### config.mk
export PLATFORM = asap7
export DESIGN_NAME = fir_tap_scheduler
export DESIGN_NICKNAME = d
export VERILOG_FILES = /design/src/rtl/fir_tap_scheduler.sv
export SDC_FILE = /design/constraint.sdc
export NUM_CORES = 1
export LEC_CHECK = 0
export ABC_AREA = 1
export BUFFER_PORTS_ARGS = -buffer_cell BUFx2_ASAP7_75t_R
export CAP_MARGIN = 20
export CORE_MARGIN = 1
export CORE_UTILIZATION = 52
export CORNER = WC
export CTS_BUF_LIST = BUFx4_ASAP7_75t_R
export DETAILED_ROUTE_END_ITERATION = 10
export PLACE_DENSITY_LB_ADDON = 0.12
export SLEW_MARGIN = 10
export SYNTH_ARGS = -nofsm -noshare
export SYNTH_HDL_FRONTEND = slang
export SYNTH_SLANG_ARGS = --single-unit
### constraint.sdc
# times in ps, capacitances in fF
create_clock -name clk -period 2640 [get_ports clk]
set_input_delay 132 -clock clk [delete_from_list [all_inputs] [get_ports clk]]
set_output_delay 132 -clock clk [all_outputs]
set_load 0.5 [all_outputs]
### src/rtl/fir_tap_scheduler.sv
// rtl/fir_tap_scheduler.sv - time-multiplexed FIR controller with shared MAC, delay line and coefficient bank
module fir_tap_scheduler #(
  parameter int N     = 4,
  parameter int AW    = 2,
  parameter int ACC_W = 16
) (
  input  logic                    clk,
  input  logic                    reset_n,
  input  logic                    in_valid,
  output logic                    in_ready,
  input  logic signed [7:0]       x_in,
  output logic                    out_valid,
  input  logic                    out_ready,
  output logic signed [ACC_W-1:0] y_out,
  input  logic                    coef_we,
  input  logic [AW-1:0]           coef_addr,
  input  logic signed [7:0]       coef_data,
  output logic                    busy,
  output logic                    coef_err
);

  // Tap counter only needs to span 0..N-1.
  localparam int TW = (N > 2) ? $clog2(N) : 1;

  localparam logic [1:0] S_IDLE = 2'd0;
  localparam logic [1:0] S_MAC  = 2'd1;
  localparam logic [1:0] S_OUT  = 2'd2;

  logic [1:0]              state_q, state_d;
  logic [TW-1:0]           tap_q, tap_d;
  logic signed [ACC_W-1:0] acc_q, acc_d;
  logic signed [ACC_W-1:0] y_q, y_d;
  logic                    out_valid_q, out_valid_d;
  logic                    coef_err_q, coef_err_d;

  logic signed [7:0]       x_q [N];
  logic signed [7:0]       h_q [N];

  logic                    accept;
  logic                    last_tap;
  logic                    coef_ok;
  logic [TW-1:0]           waddr;
  logic signed [15:0]      prod;
  logic signed [ACC_W-1:0] prod_ext;
  logic signed [ACC_W-1:0] mac_sum;

  assign accept   = (state_q == S_IDLE) && in_valid;
  assign last_tap = (tap_q == TW'(N - 1));
  // Writes land only while idle and only to taps that exist.
  assign coef_ok  = (state_q == S_IDLE) && (32'(coef_addr) < 32'(N));
  assign waddr    = TW'(coef_addr);

  // Single shared multiplier; the signed width cast sign-extends or truncates to the accumulator.
  assign prod     = x_q[tap_q] * h_q[tap_q];
  assign prod_ext = ACC_W'(prod);
  assign mac_sum  = acc_q + prod_ext;

  assign in_ready  = (state_q == S_IDLE);
  assign busy      = (state_q != S_IDLE);
  assign out_valid = out_valid_q;
  assign y_out     = y_q;
  assign coef_err  = coef_err_q;

  // Next-state logic for the IDLE -> MAC -> OUT sequence and the datapath registers.
  always_comb begin
    state_d     = state_q;
    tap_d       = tap_q;
    acc_d       = acc_q;
    y_d         = y_q;
    out_valid_d = out_valid_q;
    coef_err_d  = coef_we && !coef_ok;
    case (state_q)
      S_IDLE: begin
        if (accept) begin
          acc_d   = '0;
          tap_d   = '0;
          state_d = S_MAC;
        end
      end
      S_MAC: begin
        acc_d = mac_sum;
        tap_d = tap_q + 1'b1;
        if (last_tap) begin
          tap_d       = '0;
          y_d         = mac_sum;
          out_valid_d = 1'b1;
          state_d     = S_OUT;
        end
      end
      S_OUT: begin
        if (out_ready) begin
          out_valid_d = 1'b0;
          state_d     = S_IDLE;
        end
      end
      default: begin
        state_d     = S_IDLE;
        out_valid_d = 1'b0;
      end
    endcase
  end

  // Control and accumulator registers; reset abandons any in-flight sample.
  always_ff @(posedge clk or negedge reset_n) begin
    if (!reset_n) begin
      state_q     <= S_IDLE;
      tap_q       <= '0;
      acc_q       <= '0;
      y_q         <= '0;
      out_valid_q <= 1'b0;
      coef_err_q  <= 1'b0;
    end else begin
      state_q     <= state_d;
      tap_q       <= tap_d;
      acc_q       <= acc_d;
      y_q         <= y_d;
      out_valid_q <= out_valid_d;
      coef_err_q  <= coef_err_d;
    end
  end

  // Delay line shifts on accept; coefficient bank takes idle writes (visible to a same-edge sample's MAC).
  always_ff @(posedge clk or negedge reset_n) begin
    if (!reset_n) begin
      for (int i = 0; i < N; i++) begin
        x_q[i] <= '0;
        h_q[i] <= 8'(i + 1);
      end
    end else begin
      if (accept) begin
        x_q[0] <= x_in;
        for (int i = 1; i < N; i++) begin
          x_q[i] <= x_q[i-1];
        end
      end
      if (coef_we && coef_ok) begin
        h_q[waddr] <= coef_data;
      end
    end
  end

endmodule

==> results of run 1 <==
==> registers in the layout (all words and copies together) (netlist names) <==
| register | flops |
|---|---|
| acc_q | 16 |
| coef_err | 1 |
| state_q | 2 |
| tap_q | 2 |
| y_out | 16 |
| out_valid | 1 |
| h_q | 32 |
| x_q | 32 |
==> metal layers <==
metal	global-route usage, %	vias up
M7	0	-
M6	0	0
M5	1.48	0
M4	1.69	36
M3	17.8	290
M2	21.8	4214
M1	-	2761
==> layout by cell type (no fill, tap or decap), types with 6 or more instances in the layout <==
| cell type | Yosys | final |
|---|---|---|
| AND2x2 | 34 | 34 |
| AND3x1 | 8 | 8 |
| AO21x1 | 87 | 87 |
| AO32x1 | 12 | 12 |
| AOI21x1 | 17 | 17 |
| BUFx2 | 36 | 43 |
| BUFx4 | 0 | 10 |
| DFFASRHQNx1 | 102 | 102 |
| FAx1 | 60 | 60 |
| INVx1 | 145 | 145 |
| NAND2x1 | 67 | 67 |
| NAND3x1 | 6 | 6 |
| NOR2x1 | 116 | 116 |
| NOR2x2 | 13 | 13 |
| OA21x2 | 27 | 27 |
| OAI21x1 | 51 | 51 |
| OAI22x1 | 8 | 8 |
| OR3x1 | 7 | 7 |
| TIEHIx1 | 1 | 102 |
| XOR2x2 | 49 | 49 |
==> how the worst max path moves through the flow <==
stage | start | end | slack [ps]
2_1_floorplan | tap_q[0]$_DFFE_PN0P_ | acc_q[14]$_DFFE_PN0P_ | 1364
3_3_place_gp | tap_q[0]$_DFFE_PN0P_ | acc_q[14]$_DFFE_PN0P_ | 1238
3_5_place_dp | tap_q[0]$_DFFE_PN0P_ | acc_q[15]$_DFFE_PN0P_ | 1220
4_1_cts | tap_q[0]$_DFFE_PN0P_ | y_out[15]$_DFFE_PN0P_ | 1212
5_1_grt | tap_q[0]$_DFFE_PN0P_ | acc_q[15]$_DFFE_PN0P_ | 1127
6_report | tap_q[0]$_DFFE_PN0P_ | acc_q[15]$_DFFE_PN0P_ | 1215
==> through the flow <==
stage | util (%) | hold slack (ps) | std cells | area [um2] | setup slack (ps)
floorplan | - | 79.1 | 992 | 123 | 1364
global placement | 55.8 | 82.0 | 1101 | 125 | 1238
detailed placement | 55.8 | 82.9 | 1101 | 125 | 1220
CTS | 56.7 | 46.7 | 1117 | 127 | 1212
global route | 56.7 | 42.0 | 1117 | 127 | 1127
finish | 56.7 | 50.7 | 1117 | 127 | 1215
==> critical path: cells and delay by family, from the launching register on <==
family          cells  cell delay [ps]
fa+ha+maj           3              227
flops               1              188
compound gates      7              246
xor+xnor            1               70
buf+inv             7              331
simple gates        8              316
==> layout make-up <==
type                    instances  area (um2)
clock inverters                 7        1.12
tie cells                     102        4.46
multi-input cells             591        68.3
inverters                     150        6.75
clock buffers                   9       0.919
well taps                     110        3.21
repair buffers                 46        3.41
flip-flops and latches        102        38.7
fillers                      1271        96.9
==> kinds of logic after synthesis <==
family,count (synthesis)
AO/OA/AOI/OAI,213
XOR/XNOR,53
adder cells (fa/ha/maj),63
buffers and inverters,197
flip-flops,102
other,1
AND/OR/NAND/NOR,262
==> results.md, run 1 <==
- Status: complete, no violations
- Yosys reg bits: 102
- Gpl congestion: 0.563
- Min-delay worst type: in2reg
- Commonest cells post-synth: INVx1 (145), NOR2x1 (116), DFFASRHQNx1 (102), AO21x1 (87), NAND2x1 (67)
- Worst hold path cell count: 2
- TritonCTS clock tree: done
- Die height: ~17 um
- Worst Path Required: 2710 ps
- Post-synth top area share: 32.6%
- Period minus WS final: 1425 ps
- Detailed placer's ending HPWL: between 1500 and 2000 um
- Avg WL per Cell: between 1.5 and 2 um
- Mean number of vias per cell: 6.54
- M2 Wirelength: 832 um
- Crit. End Element: flip-flop
- Critical path data arrival time: 1495 ps
- Main combinational cell family by area after synthesis: simple AND/OR/NAND/NOR gates
- Fin. Hold Viols: 0
- Final nets: 1085
- CORE AREA: 224 um2
- Biggest cell delay along the critical path: ~190 ps
- DR iter-0 viols: 189
- GRT Total Usage: under 10%
- Maximum number of pins on one net before global-route repair: 64
- Die X: 17.1 um
- Final WL: 2040 um
- WHS Endpoint: x_q[30]$_DFFE_PN0P_
- Highest routed layer: M5
- Ys flop type: DFFASRHQNx1
- # clock sinks: 102
- PortBufs: 42
- Final setup fails: 0
- M4 routed WL: 126 um
- Critical Path Slowest Stage Cell: DFFASRHQNx1
- Post-cts repair resize count: 0
- Cts-stage hold buffer count: 0
- Most numerous cell in the Yosys netlist: INVx1
- Routed Antenna Nets: 0
- Post-Syn Area: approximately 120 um2
- Die ar.: 293 um2
- Postcts setup bufs: 0
- Unrepaired setup endpoints after global routing: no
- Max FO, Critical Path: 19
- Crit share post-route: 54.0%
- Final setup TNS: 0 ps
- Post-synthesis adder-cell area fraction: 10.7%
- Max Buffers Root-to-Sink: 2
- Critical path's most frequent cell: INVx1
- Syn_area_per_cell: 0.133 um2
- Post-synth ARST share: 100%
- R2r worst-path depth: 26
- DRT Pass-1 Iters: 3
- DRC viols: 0
- Max-slew headroom: 24.0%
- H-Tree Level Count: 3
- Vias in the first global route: 6894
- Cells after synthesis: 891
- Hold wc startpoint: x_in[6]
- Initial Util: 53.0%
- Compound-Gate Fraction of Synth Area: 18.9%
- Crit Reg-Reg Endpoint: acc_q[15]$_DFFE_PN0P_
- Clock latency on the worst-skew pair: 102 ps
- Vias: 7301
- Clock transition at the registers of the reported paths: 51 ps
- Max cap viols: 0
- Reg2reg setup slack: 1215 ps
- IO Pins: 43
- Root Buffer: BUFx4
- Post-synthesis simple-gate area fraction: 20.9%
- XOR/XNOR Fraction of Synth Area: 7.18%
- Remaining Overflow, GRT: 0
- Dominant cell type by area after synthesis: DFFASRHQNx1
- CP Class: reg2reg
- CTS buffer count: 9
- N_diodes: 0
- Ranking of synthesized cells by area: DFFASRHQNx1 (33%), FAx1 (10%), NOR2x1 (8.6%)
- Fmax: 702 MHz
- Yosys Warn Count: 1
- Layout Skew: 9.42 ps
- Num rows: 55
- R2r startpoint: tap_q[0]$_DFFE_PN0P_
- Layout cell share with drive strength beyond 1: 20.7%
- First-pass GRT wire length: 3400 um
- Area grow syn2layout: 6.94%
- Startpoint types: flip-flop
- Register area share after synthesis: 32.6%
- Slew Viols, Final: 0
- M3 wire len: 1050 um
- Slew @ Worst Pin: 243 ps
- Cell variety after synth: 38
Power of run 1 is not shown: default switching activity piles up to over one toggle a cycle in this logic, so the estimate is an artifact.
==> run 2, diff against run 1 <==
==> constraint.sdc (replaced) <==
# times in ps, capacitances in fF
create_clock -name clk -period 1190 [get_ports clk]
set_input_delay 59.5 -clock clk [delete_from_list [all_inputs] [get_ports clk]]
set_output_delay 59.5 -clock clk [all_outputs]
set_load 0.5 [all_outputs]
==> results.md, run 2 (synthesized netlist as in run 1, its figures left out) <==
- Status: complete, no violations (unchanged)
- DP Cell Count: 1143 (was 1101)
- Final WL: 2270 um (was 2040 um)
- Gpl congestion: 0.563 (about the same)
- Mean number of vias per cell: 6.40 (was 6.54)
- Largest regs: h_q x32, x_q x32 (unchanged)
- Critical path's most frequent cell: FAx1 (was INVx1)
- Post-route cell area: 136 um2 (was 127 um2)
- CP Class: reg2reg (unchanged)
- Maximum number of pins on one net before global-route repair: 72 (was 64)
- First-pass GRT wire length: 3740 um (was 3400 um)
- GRT Total Usage: 9.72% (was 8.77%)
- M3 wire len: 1240 um (was 1050 um)
- Final nets: 1181 (was 1085)
- Critical path data arrival time: 1251 ps (was 1495 ps)
- H-Tree Level Count: 3 (unchanged)
- Num rows: 55 (unchanged)
- Slew @ Worst Pin: 254 ps (was 243 ps)
- Critical Path Slowest Stage Cell: DFFASRHQNx1 (unchanged)
- PortBufs: 42 (unchanged)
- R2r worst-path depth: 23 (was 26)
- Routed Antenna Nets: 0 (unchanged)
- Detailed placer's ending HPWL: 1730 um (was 1600 um)
- Cell Area, Placed: 129 um2 (was 125 um2)
- Fin. Hold Viols: 0 (unchanged)
- Most frequent cells in the layout: INVx1 (144), NOR2x1 (114), BUFx2 (110), DFFASRHQNx1 (102), TIEHIx1 (102) (was INVx1 (145), NOR2x1 (116), DFFASRHQNx1 (102), TIEHIx1 (102), AO21x1 (87))
- Unrepaired setup endpoints after global routing: yes (was no)
- Final setup fails: 0 (unchanged)
- Hold wc startpoint: in_valid (was x_in[6])
- Crit Reg-Reg Endpoint: y_out[15]$_DFFE_PN0P_ (was acc_q[15]$_DFFE_PN0P_)
- IO Pins: 43 (unchanged)
- Remaining Overflow, GRT: 0 (unchanged)
- Vias: 7759 (was 7301)
- Min-delay worst type: in2reg (unchanged)
- Layout Skew: 10.2 ps (was 9.42 ps)
- Reg2reg setup slack: 10 ps (was 1215 ps)
- Fin cells: 1213 (was 1117)
- Max Buffers Root-to-Sink: 2 (unchanged)
- Period minus WS final: 1180 ps (was 1425 ps)
- Fmax: 847 MHz (was 702 MHz)
- M4 routed WL: 139 um (was 126 um)
- Die ar.: 293 um2 (unchanged)
- # clock sinks: 102 (unchanged)
- Die height: 17.1 um (unchanged)
- Vias in the first global route: 7542 (was 6894)
- Max cap viols: 0 (unchanged)
- Max FO, Critical Path: 13 (was 19)
- R2r startpoint: tap_q[0]$_DFFE_PN0P_ (unchanged)
- N_diodes: 0 (unchanged)
- Clock latency on the worst-skew pair: 105 ps (was 102 ps)
- DRT Pass-1 Iters: 4 (was 3)
- Finished Core Util: 60.8% (was 56.7%)
- Worst Path Required: 1261 ps (was 2710 ps)
- Biggest cell delay along the critical path: 107 ps (was 188 ps)
- Commonest non-fill, non-tap cell in the layout: INVx1 (unchanged)
- Area grow syn2layout: 14.8% (was 6.94%)
- M2 Wirelength: 854 um (was 832 um)
- TritonCTS clock tree: done (unchanged)
- Startpoint types: flip-flop (unchanged)
- Slew Viols, Final: 0 (unchanged)
- Top delay family on crit path: adder cells (was buffers and inverters)
- Root Buffer: BUFx4 (unchanged)
- CTS buffer count: 9 (unchanged)
- Die X: 17.1 um (unchanged)
- DRC viols: 0 (unchanged)
- Avg WL per Cell: 1.87 um (was 1.83 um)
- Crit share post-route: 99.2% (was 54.0%)
- Worst hold path cell count: 3 (was 2)
- CP cell instances: BUFx2 > INVx4 > AO21x1 > OA22x2 > BUFx2 > OR3x1 > FAx1 > INVx1 > FAx1 > FAx1 > INVx1 > FAx1 > BUFx3 > XOR2x2 > XOR2x2 > AND2x2 > AND2x2 > AOI21x1 > INVx2 > OAI21x1 > NAND3x1 > NAND2x1 > OAI21x1
- Max-slew headroom: 20.6% (was 24.0%)
- Clock transition at the registers of the reported paths: 53 ps (was 51 ps)
- Crit. End Element: flip-flop (unchanged)
- Filler Cell Count: 1258 (was 1271)
- DR iter-0 viols: 182 (was 189)
- Buf/Inv on CP: 7 (unchanged)
- WHS Endpoint: x_q[5]$_DFFE_PN0P_ (was x_q[30]$_DFFE_PN0P_)
- Layout cell share with drive strength beyond 1: 28.3% (was 20.7%)
- CORE AREA: 224 um2 (unchanged)
- Initial Util: 53.0% (unchanged)
- Hold Slack: 8.27 ps (was 50.7 ps)
run 2: area by class of cell:
| class | instances | area [um2] | share of cell area, % |
|---|---|---|---|
| Tie cell | 102 | 4.46 | 3.28 |
| Multi-Input combinational cell | 591 | 68.7 | 50.5 |
| Timing Repair Buffer | 139 | 12.0 | 8.81 |
| Clock buffer | 9 | 0.919 | 0.675 |
| Tap cell | 110 | 3.21 | 2.36 |
| Inverter | 150 | 6.84 | 5.02 |
| Timing Repair inverter | 3 | 0.292 | 0.214 |
| Sequential cell | 102 | 38.7 | 28.4 |
| Clock inverter | 7 | 1.01 | 0.739 |
run 2: through the flow:
step / setup slack [ps] / TNS [ps]
finish: 9.75 / 0
global route: -53.9 / -405
detailed placement: -92.6 / -743
floorplan: 0.272 / 0
CTS: -2.38 / -7.84
global placement: -72.0 / -522
run 2: tightest hold or removal path: stages:
cell and delay, ps:
BUFx2 36, AO21x1 36, OAI21x1 11
run 2: per-layer routing:
layer | vias to the layer above | global-route usage [%] | part of all wire (%)
M7 | - | 0 | 0
M6 | 0 | 0 | 0
M5 | 0 | 1.59 | 1.4
M4 | 37 | 1.83 | 6.1
M3 | 334 | 21.5 | 55
M2 | 4436 | 22.0 | 38
M1 | 2952 | - | -
run 2: repair_timing:
action                                  4_1_cts  5_1_grt
hold endpoints to repair                     74        1
gates resized for setup                      24        6
pin swaps                                    30        9
setup buffers                                16        7
cloned                                        5        0
hold buffers                                 26        1
endpoints found under the setup margin       12       11
run 2: worst max-delay path by stage:
stage | startpoint | endpoint | slack [ps] | cells after the start
floorplan | tap_q[0]$_DFFE_PN0P_ | acc_q[14]$_DFFE_PN0P_ | 0.3 | 28
global route | tap_q[0]$_DFFE_PN0P_ | y_out[14]$_DFFE_PN0P_ | -54 | 26
global placement | tap_q[0]$_DFFE_PN0P_ | y_out[14]$_DFFE_PN0P_ | -72 | 24
finish | tap_q[0]$_DFFE_PN0P_ | y_out[15]$_DFFE_PN0P_ | 10 | 23
detailed placement | tap_q[0]$_DFFE_PN0P_ | y_out[14]$_DFFE_PN0P_ | -93 | 24
CTS | tap_q[0]$_DFFE_PN0P_ | y_out[14]$_DFFE_PN0P_ | -2 | 26
Power of run 2 is left out for the same reason.
